### src/rtl/imem_line_fill.sv
// imem_line_fill: instruction-side line-fill engine.
// Takes one I_CACHE miss at a time and reads the four words of the 16-byte line
// from a 32-bit word memory, one outstanding request at a time. It then returns
// the assembled 128-bit line together with a one-cycle ready pulse.
// Optional feature macro: IMEM_CRITICAL_WORD_FIRST_EN. When it is defined, the
// missed word is fetched first and the remaining words follow with wrap-around.
// When it is undefined, the words are always fetched in order 0,1,2,3.
// Every output comes straight from a flop.
module imem_line_fill #(
   parameter int LINE_WORDS = 4
) (
   input  logic         clk,
   input  logic         reset,
   input  logic         imem_read_start,
   input  logic [31:0]  imemory_address_bus1,
   output logic [127:0] imemory_data_bus1,
   output logic         imem_read_rdy,
   output logic         mem_req,
   output logic [31:0]  mem_addr,
   input  logic         mem_gnt,
   input  logic         mem_rvalid,
   input  logic [31:0]  mem_rdata
);

   // The engine is built around a 4-word, 2-bit-indexed line.
   if (LINE_WORDS != 4) begin : g_bad_line_words
      $error("imem_line_fill: LINE_WORDS must be 4");
   end

   typedef enum logic [1:0] {
      ST_IDLE = 2'd0,
      ST_REQ  = 2'd1,
      ST_WAIT = 2'd2,
      ST_DONE = 2'd3
   } state_t;

   state_t        state_q, state_d;
   logic [27:0]   line_base_q, line_base_d;
   logic [1:0]    beat_q, beat_d;
   logic [1:0]    word_idx_q, word_idx_d;
   logic [127:0]  line_q, line_d;
   logic          rdy_q, rdy_d;
   logic          mem_req_q, mem_req_d;
   logic [31:0]   mem_addr_q, mem_addr_d;
   logic          slot_we;
   logic [1:0]    start_idx;
   logic          unused_addr_bits;

`ifdef IMEM_CRITICAL_WORD_FIRST_EN
   // The missed word goes out first.
   assign start_idx        = imemory_address_bus1[3:2];
   assign unused_addr_bits = ^imemory_address_bus1[1:0];
`else
   // Fixed ascending order. The word offset of the miss does not matter.
   assign start_idx        = 2'd0;
   assign unused_addr_bits = ^imemory_address_bus1[3:0];
`endif

   // Next-state, next-output and next-counter logic for the fill sequencer.
   always_comb begin
      state_d     = state_q;
      line_base_d = line_base_q;
      beat_d      = beat_q;
      word_idx_d  = word_idx_q;
      rdy_d       = 1'b0;
      mem_req_d   = mem_req_q;
      mem_addr_d  = mem_addr_q;
      slot_we     = 1'b0;
      case (state_q)
         ST_IDLE: begin
            if (imem_read_start) begin
               line_base_d = imemory_address_bus1[31:4];
               beat_d      = 2'd0;
               word_idx_d  = start_idx;
               mem_req_d   = 1'b1;
               mem_addr_d  = {imemory_address_bus1[31:4], start_idx, 2'b00};
               state_d     = ST_REQ;
            end
         end
         ST_REQ: begin
            // Request and address are held unchanged until the memory accepts them.
            // A stray rvalid seen in this state is ignored.
            if (mem_gnt) begin
               mem_req_d = 1'b0;
               state_d   = ST_WAIT;
            end
         end
         ST_WAIT: begin
            if (mem_rvalid) begin
               slot_we = 1'b1;
               if (beat_q == 2'd3) begin
                  rdy_d   = 1'b1;
                  state_d = ST_DONE;
               end else begin
                  beat_d     = beat_q + 2'd1;
                  word_idx_d = word_idx_q + 2'd1;
                  mem_req_d  = 1'b1;
                  // The index wraps within the 2-bit field, so it never carries into line_base.
                  mem_addr_d = {line_base_q, word_idx_q + 2'd1, 2'b00};
                  state_d    = ST_REQ;
               end
            end
         end
         ST_DONE: begin
            state_d = ST_IDLE;
         end
         default: begin
            state_d = ST_IDLE;
         end
      endcase
   end

   // Each returned word is written only into its own slot.
   // Slots that are not written keep the last completed line.
   for (genvar gi = 0; gi < LINE_WORDS; gi++) begin : g_slot
      assign line_d[32*gi +: 32] = (slot_we && (word_idx_q == 2'(gi)))
                                   ? mem_rdata : line_q[32*gi +: 32];
   end

   // State register for the sequencer, the line buffer and the registered outputs.
   // Reset is synchronous and active-low.
   always_ff @(posedge clk) begin
      if (!reset) begin
         state_q     <= ST_IDLE;
         line_base_q <= '0;
         beat_q      <= '0;
         word_idx_q  <= '0;
         line_q      <= '0;
         rdy_q       <= 1'b0;
         mem_req_q   <= 1'b0;
         mem_addr_q  <= '0;
      end else begin
         state_q     <= state_d;
         line_base_q <= line_base_d;
         beat_q      <= beat_d;
         word_idx_q  <= word_idx_d;
         line_q      <= line_d;
         rdy_q       <= rdy_d;
         mem_req_q   <= mem_req_d;
         mem_addr_q  <= mem_addr_d;
      end
   end

   assign imemory_data_bus1 = line_q;
   assign imem_read_rdy     = rdy_q;
   assign mem_req           = mem_req_q;
   assign mem_addr          = mem_addr_q;

endmodule

### config.mk
export PLATFORM = ihp-sg13g2
export DESIGN_NAME = imem_line_fill
export DESIGN_NICKNAME = d
export VERILOG_FILES = /design/src/rtl/imem_line_fill.sv
export SDC_FILE = /design/constraint.sdc
export NUM_CORES = 1
export LEC_CHECK = 0
export BUFFER_PORTS_ARGS = -buffer_cell sg13g2_buf_4
export CAP_MARGIN = 20
export CORE_MARGIN = 20
export CORE_UTILIZATION = 40
export CTS_BUF_LIST = sg13g2_buf_4
export DETAILED_ROUTE_END_ITERATION = 7
export GPL_TIMING_DRIVEN = 0
export PLACE_DENSITY = 0.74
export SYNTH_ARGS = -nofsm -noshare
export SYNTH_HDL_FRONTEND = slang
export SYNTH_SLANG_ARGS = --single-unit
### constraint.sdc
create_clock -name clk -period 1.13 [get_ports clk]
set_input_delay 0 -clock clk [delete_from_list [all_inputs] [get_ports clk]]
set_output_delay 0 -clock clk [all_outputs]
set_load 0.03 [all_outputs]
; ---- Word level (Yosys, flattened, before mapping)
; Cells that the tools add are included.
[word_totals]
elab_cells = 61
input_bits = 69
regBits = 196
output_inout_bits = 162
[op_classes]
n_addsub = 2
reduce_logical = 13
eq_ne = 11
n_mux = 24
[ops]
columns = cell, count
row1 = $mux 32, 3
row2 = $pmux 32 s2, 1
row3 = $mux 2, 9
row4 = $eq 2x2->1 const B, 5
row5 = $ne 2x2->1 const B, 4
row6 = $pmux 2 s2, 2
row7 = $pmux 2 s4, 1
row8 = $mux 1, 7
row9 = $reduce_and 3->1, 2
row10 = $reduce_and 5->1, 1
row11 = $add 2x1->2 const B, 2
row12 = $eq 2x1->1 const B, 2
row13 = $logic_and 1x1->1, 4
row14 = $logic_not 2->1, 2
row15 = $reduce_and 4->1, 1
row16 = $pmux 1 s3, 1
row17 = $reduce_bool 3->1, 1
row18 = $reduce_and 2->1, 1
row19 = $reduce_bool 2->1, 1

; ---- Depth between registers and ports, before layout
; Gate-level depths: netlist of run 1.
[depth]
ltp_word = 4
ltp_mapped = 9
depth_no_buf = 4

; ---- Worst setup path after synthesis of run 1
; Ideal clock, no wire load.
[synth_timing]
path_kind = register to register
start = reg word_idx_q[0]
end = reg line_q[55], in the netlist imemory_data_bus1[55]
path_slack_ns = 0.090
stages_incl_launch_ff = 8
synth_period_minus_slack_ns = 1.040
n_path_buf = 3
t_required_ns = 1.004
t_arrival_ns = 0.914
cell_sequence = dfrbpq_1 buf_4 nand2_1 nor3_1 buf_4 buf_8 nand2b_1 a21oi_1
[synth_via]
elab_chain_cells = 2
[synth_rtl]
columns = item, line_no
row1 = start: declaration, 40  ; logic [1:0] word_idx_q, word_idx_d;
row2 = start signal: assignment, 136  ; word_idx_q <= word_idx_d;
row3 = $eq 2x1->1, 116  ; assign line_d[32*gi +: 32] = (slot_we && (word_idx_q == 2'(gi)))
row4 = $logic_and 1x1->1, 116
row5 = end signal: assignment, 137  ; line_q <= line_d;
row6 = end: declaration, 41  ; logic [127:0] line_q, line_d;
; Every way passes these cells.
; A chain may end at the register's enable or synchronous reset.

; ---- Final worst setup path of run 1
[layout_timing]
start = reg state_q[0]
end = reg line_q[74], in the netlist imemory_data_bus1[74]
[layout_via]
elab_chain_cells = 3
[layout_rtl]
columns = item, line_no
row1 = start: declaration, 37  ; state_t state_q, state_d;
row2 = start signal: assignment, 133  ; state_q <= state_d;
row3 = $eq 2x2->1, 69  ; case (state_q)
row4 = $mux 1, 69
row5 = $logic_and 1x1->1, 116
; Every way passes these cells.

==> results of run 1 <==
==> registers in the layout, indices dropped and copies added, names as in the netlist <==
name,count
imemory_data_bus1,128
mem_addr,29
beat_q,2
imem_read_rdy,1
word_idx_q,1
line_base_q,28
state_q,2
mem_req,1
==> worst max-delay path: cells and delay by family, from the launching register on <==
family | cells | cell delay (ps)
AO/OA/AOI/OAI | 1 | 60
buffers and inverters | 5 | 470
flip-flops | 1 | 200
AND/OR/NAND/NOR | 3 | 310
==> cell type report <==
cell class	instances	area, um2	area share [%]
inverter	33	189	0.741
multi-input combinational	625	6160	24.2
sequential	192	9410	36.9
buffer	71	1430	5.61
clock buffer	49	711	2.79
timing repair buffer	381	6160	24.2
tie	194	1410	5.53
==> per-layer routing <==
layer | global-route usage, % | routed length (um)
Metal2 | 24.5 | 24200
Metal3 | 15.3 | 18800
Metal4 | 0.193 | 979
Metal5 | 0 | 5
==> where the power goes <==
group,internal (mW),switching [mW]
sequential,9.40,0.0659
clock,1.59,1.72
combinational,0.732,0.749
==> through the flow <==
step,total power [mW],std cells
after CTS,14.2,1537
after global placement,10.7,1341
after global routing,14.7,1545
final,14.3,1545
after floorplan,10.2,1118
after detailed placement,10.8,1410
==> repair_timing <==
item                                    CTS  global route
endpoints found under the hold margin   191             0
setup buffers                            14            10
endpoints found under the setup margin  188           163
gates resized for setup                 129           162
pin swaps                                14            55
hold buffers                             66             0
==> worst paths after layout <==
kind / start / end / slack, ps / cells after the start
setup reg to reg: state_q[0]$_SDFFE_PN0P_ / imemory_data_bus1[74]$_SDFFE_PN0P_ / -20 / 9
hold / removal: reset / imemory_data_bus1[101]$_SDFFE_PN0P_ / 10 / 5
hold reg to reg: mem_addr[8]$_SDFFE_PN0P_ / mem_addr[8]$_SDFFE_PN0P_ / 290 / 2
setup / recovery: state_q[0]$_SDFFE_PN0P_ / imemory_data_bus1[74]$_SDFFE_PN0P_ / -20 / 9
==> cell families (layout without fill, tap and decap cells) <==
kind of cell | after synthesis | count (layout)
and+or+nand+nor | 369 | 369
AOI/OAI and AO/OA | 228 | 228
DFF | 192 | 192
buffers and inverters | 107 | 534
muxes | 28 | 28
other | 2 | 194
==> cell usage after synthesis (4+ instances only) <==
master,instances
buf_8,26
a21oi_1,182
mux2_1,28
dfrbpq_1,192
nand2b_1,130
buf_2,11
buf_4,8
nand2_1,187
buf_1,27
inv_1,31
o21ai_1,33
a21oi_2,10
nor3_1,4
or2_1,29
nor2_1,4
==> qor.txt, run 1 <==
CP max stage cell - dfrbpq_2
Port buffer count - 223
Most frequent CP cell - buf_16
Mapped Area - 16400 um2
Pwr Density - 560 nW/um2
Yosys top cell area share - 57.4%
Initial antenna violation count - 0
Root Driver - buf_4
Via Count - 8104
Final Hold Viols - 0
Pleak - 1130 nW
Synth area leaders - dfrbpq_1, a21oi_1, nand2_1
Compound-cell area share of the yosys netlist - 13.0%
Area leader, netlist - dfrbpq_1
Final HPWL DP - 33300 um
Global route overflow - 0
Critical-path cell list - nand2b_2 -> buf_2 -> nor3_2 -> buf_4 -> buf_16 -> buf_16 -> buf_16 -> nand2b_1 -> a21oi_2
Final worst slack - -24.3 ps
Violated checks - fanout limit, setup timing
Post-Place Worst Slack - -724 ps
DRT Pass-1 Iters - 7
Final Routed Wirelength - 44000 um
Vias in the first global route - 8623
Status - finished with violations
Die area - 58700 um2
Top FF cell, synth - dfrbpq_1
Xor and xnor area share after synthesis - 0%
Max Fclk - 866 MHz
Crit-path max FO - 8
Clock skew - 12.5 ps
Netlist cell types - 29
Die width - 242 um
Critical path required time - 1410 ps
Slew HR - 88.3%
RSZ-0062 raised after global routing - yes
Utilization after layout - 64.1%
Io pins - 231
Slew @ Worst Pin - 295 ps
Antenna diode count - 0
Seq/Total Area, Yosys - 57.4%
Largest net degree at the start of global routing - 17
First-pass GRT wire length - 64900 um
Initial Util - 41.2%
Cell area after placement - 21500 um2
Post-synthesis simple-gate area fraction - 18.4%
Synth-to-layout area growth - 55.5%
Largest family of logic cells by synthesized area - simple AND/OR/NAND/NOR gates
Most frequent cells in the layout - buf_4, tiehi, dfrbpq_1
Clock sink total - 192
Core box area - 39700 um2
Num rows - 52
Maximum vdd drop - 15.9 mV
Die Y-Extent - 242 um
Final Cell Area - 25500 um2
Final worst path period need - 1150 ps
Worst-skew pair later-pin latency - 410 ps
Worst-path clk slew - 50 ps
Synthesized instance count - 926
Sum of negative setup slack - -203 ps
Period utilization - 102%
Max-Cap Viols - 0
Gpl congestion - 0.567
Hold WS - 13.9 ps
Most common cell after layout, fill and taps aside - buf_4
Avg Cell Area, Syn - 17.7 um2
Critical path endpoint category - flop
Final Net Count - 1616
Final ANT Viol Nets - 0
Pins over their fanout limit - 1
Hold Path Class - in2reg
DR WL/cell - 28.5 um
Share of cells above drive strength 1 - 32.7%
Bufs on Longest Clock Path - 3
DRC Markers - 0
DRT iter0 DRCs - 359
Htree depth - 5
GRT Util Overall - 9.75%
Mux cell area share after synthesis - 3.10%
Tapcell count - 0
Layout filler cell count - 1900
Setup violators final - 29
Max Transition Viols Final - 0
Worst Path Arrival - 1430 ps
CTS Buf Count - 49
CTS tree - done
Crit Path Class - reg2reg
Type of origin of the critical path - flop
FF+latch count, synth - 192
Vias/cell - 5.25
Yosys warns - 1
CP max stage delay - 200 ps
Power figures use the tool's default switching activity.
==> run 2: changes to the inputs <==
Settings changed: BUFFER_PORTS_ARGS -buffer_cell sg13g2_buf_4 to not set, DONT_BUFFER_PORTS set to 1, PLACE_DENSITY 0.74 to 0.67.
==> qor.txt, run 2 (synthesis gave the netlist of run 1 again) <==
Final HPWL DP - 32400 um
Final Routed Wirelength - 42400 um
Crit Path Class - reg2reg
Worst-skew pair later-pin latency - 400 ps
Worst R2R Setup Slack - -80 ps
Largest net degree at the start of global routing - 17
Vias/cell - 5.54
Switching Share - 17.6%
Routed wl Metal3 - 18700 um
Worst Reg2Reg Path Length in Cells - 9
Die width - 242 um
Pins over their fanout limit - 1
Final Cell Area - 22800 um2
Synth-to-layout area growth - 39.3%
Hold Path Class - in2reg
Type of origin of the critical path - flop
Htree depth - 5
Antenna diode count - 0
Post-Place Worst Slack - -856 ps
Die Y-Extent - 242 um
Bufs on Longest Clock Path - 3
DRT iter0 DRCs - 385
Final ANT Viol Nets - 0
Global route overflow - 0
Initial Util - 41.2%
Routed wl Metal4 - 772 um
CP max stage delay - 250 ps
Hold WS - -297 ps
Clock skew - 9.73 ps
Hold Crit Start - mem_rdata[16]
Post-layout power - 14.0 mW
Critical path required time - 1410 ps
First-pass GRT wire length - 61400 um
Slew @ Worst Pin - 285 ps
Internal Power - 11.5 mW
Buf+Inv Stages, Crit Path - 5
Most frequent CP cell - buf_8
Utilization after layout - 57.4%
Violated checks - hold timing, fanout limit, setup timing
CP max stage cell - dfrbpq_2
Port buffer count - 0
DRC Markers - 0
Worst Path Arrival - 1490 ps
DRT Pass-1 Iters - 6
Final Net Count - 1401
Min-Delay Path Depth - 2
Max Fclk - 824 MHz
R2r endpoint - imemory_data_bus1[80]$_SDFFE_PN0P_
Worst-path clk slew - 50 ps
Delay-heaviest family, CP - buffers and inverters
GRT Util Overall - 9.39%
Pwr Density - 615 nW/um2
Share of cells above drive strength 1 - 23.5%
Via Count - 7363
CTS Buf Count - 49
Pleak - 1240 nW
Io pins - 231
Slew HR - 88.6%
Most frequent cells in the layout - tiehi, dfrbpq_1, nand2b_1
Initial antenna violation count - 0
Critical path endpoint category - flop
Core box area - 39700 um2
Clock sink total - 192
DR WL/cell - 31.9 um
Final worst path period need - 1210 ps
Max-Cap Viols - 0
Post-CTS Hold Fix Bufs - 65
Final worst slack - -83.1 ps
RSZ-0062 raised after global routing - yes
Sequential cell area - 9410 um2
Max Transition Viols Final - 0
Gpl congestion - 0.549
CTS tree - done
Max layer used - Metal5
Final Hold Viols - 11
Vias in the first global route - 7648
Maximum vdd drop - 14.5 mV
R2R Path Start - word_idx_q[0]$_SDFFE_PN0P_
Max reg flops - 128
Cell area after placement - 18300 um2
Hold endpoint - imemory_data_bus1[48]$_SDFFE_PN0P_
P_sw - 2.47 mW
Num rows - 52
Status - finished with violations
Clock network power share - 23.4%
Setup violators final - 131
Sequential Power Share - 68.5%
Layout filler cell count - 2081
Area of the multi-input gates - 6280 um2
Comb pwr share - 8.2%
Tapcell count - 0
Period utilization - 107%
Critical-path cell list - buf_8 -> nand2b_2 -> nor3_2 -> buf_4 -> buf_16 -> buf_8 -> buf_8 -> nand2b_1 -> a21oi_2
Most common cell after layout, fill and taps aside - tiehi
Die area - 58700 um2
Crit-path max FO - 8
Root Driver - buf_4
DRT Metal2 WL - 22900 um
## run 2: changes by cell type in the layout (fill, tap and decap cells not counted), moves of 3 or more
cell     delta
a21oi_1    -13
a21oi_2    +13
buf_1       +5
buf_16     +16
buf_2       +3
buf_4     -226
buf_8      -12
nand2_1    -13
nand2_2    +13
## run 2: final cells by class
class | instances | area share [%]
inverter | 33 | 0.859
multi-input combinational | 625 | 27.5
clock buffer | 49 | 3.12
timing repair buffer | 165 | 14.5
tie | 194 | 6.17
sequential | 192 | 41.3
buffer | 72 | 6.50
## run 2: worst max-delay path by stage
stage	startpoint	slack (ps)	cells after the start	endpoint
final	word_idx_q[0]$_SDFFE_PN0P_	-80	9	imemory_data_bus1[80]$_SDFFE_PN0P_
after global placement	word_idx_q[0]$_SDFFE_PN0P_	-130	7	imemory_data_bus1[33]$_SDFFE_PN0P_
after global routing	word_idx_q[0]$_SDFFE_PN0P_	-140	10	imemory_data_bus1[104]$_SDFFE_PN0P_
after detailed placement	state_q[1]$_SDFFE_PN0P_	-860	13	mem_addr[29]$_SDFFE_PN0P_
after CTS	word_idx_q[0]$_SDFFE_PN0P_	-90	9	imemory_data_bus1[30]$_SDFFE_PN0P_
after floorplan	word_idx_q[0]$_SDFFE_PN0P_	90	7	imemory_data_bus1[55]$_SDFFE_PN0P_
## run 2: what timing repair did
| item | in CTS | in global routing |
|---|---|---|
| gates resized for setup | 213 | 124 |
| setup endpoints to repair | 190 | 183 |
| pin swaps | 67 | 54 |
| cloned | 0 | 0 |
| endpoints found under the hold margin | 192 | 13 |
| setup buffers | 26 | 7 |
## run 2: worst register-to-register path: stages, from the launching register on
cell,delay (ps)
dfrbpq_2,250
buf_8,100
nand2b_2,120
nor3_2,110
buf_4,130
buf_16,90
buf_8,80
buf_8,70
nand2b_1,80
a21oi_2,60
## run 2: metal layers
metal | vias up | GRT usage, %
Metal1 | 3796 | -
Metal2 | 3460 | 23.0
Metal3 | 105 | 15.0
Metal4 | 2 | 0.350
Metal5 | - | 0
## run 2: power groups by stage
stage          clock, mW  sequential, mW  combinational (mW)
2_1_floorplan          0            9.68               0.540
3_3_place_gp           0            9.72               0.666
3_5_place_dp           0            9.73               0.733
4_1_cts             3.34            9.60                1.06
5_1_grt             3.65            9.60                1.25
6_report            3.27            9.60                1.14
## run 2: per-stage QoR
step / TNS (ps) / cells / hold WS, ps
detailed placement: -102380 / 1187 / 112
floorplan: 0 / 1118 / 106
global route: -12960 / 1330 / -358
global placement: -7600 / 1118 / 109
finish: -5410 / 1330 / -297
CTS: -6000 / 1326 / -322
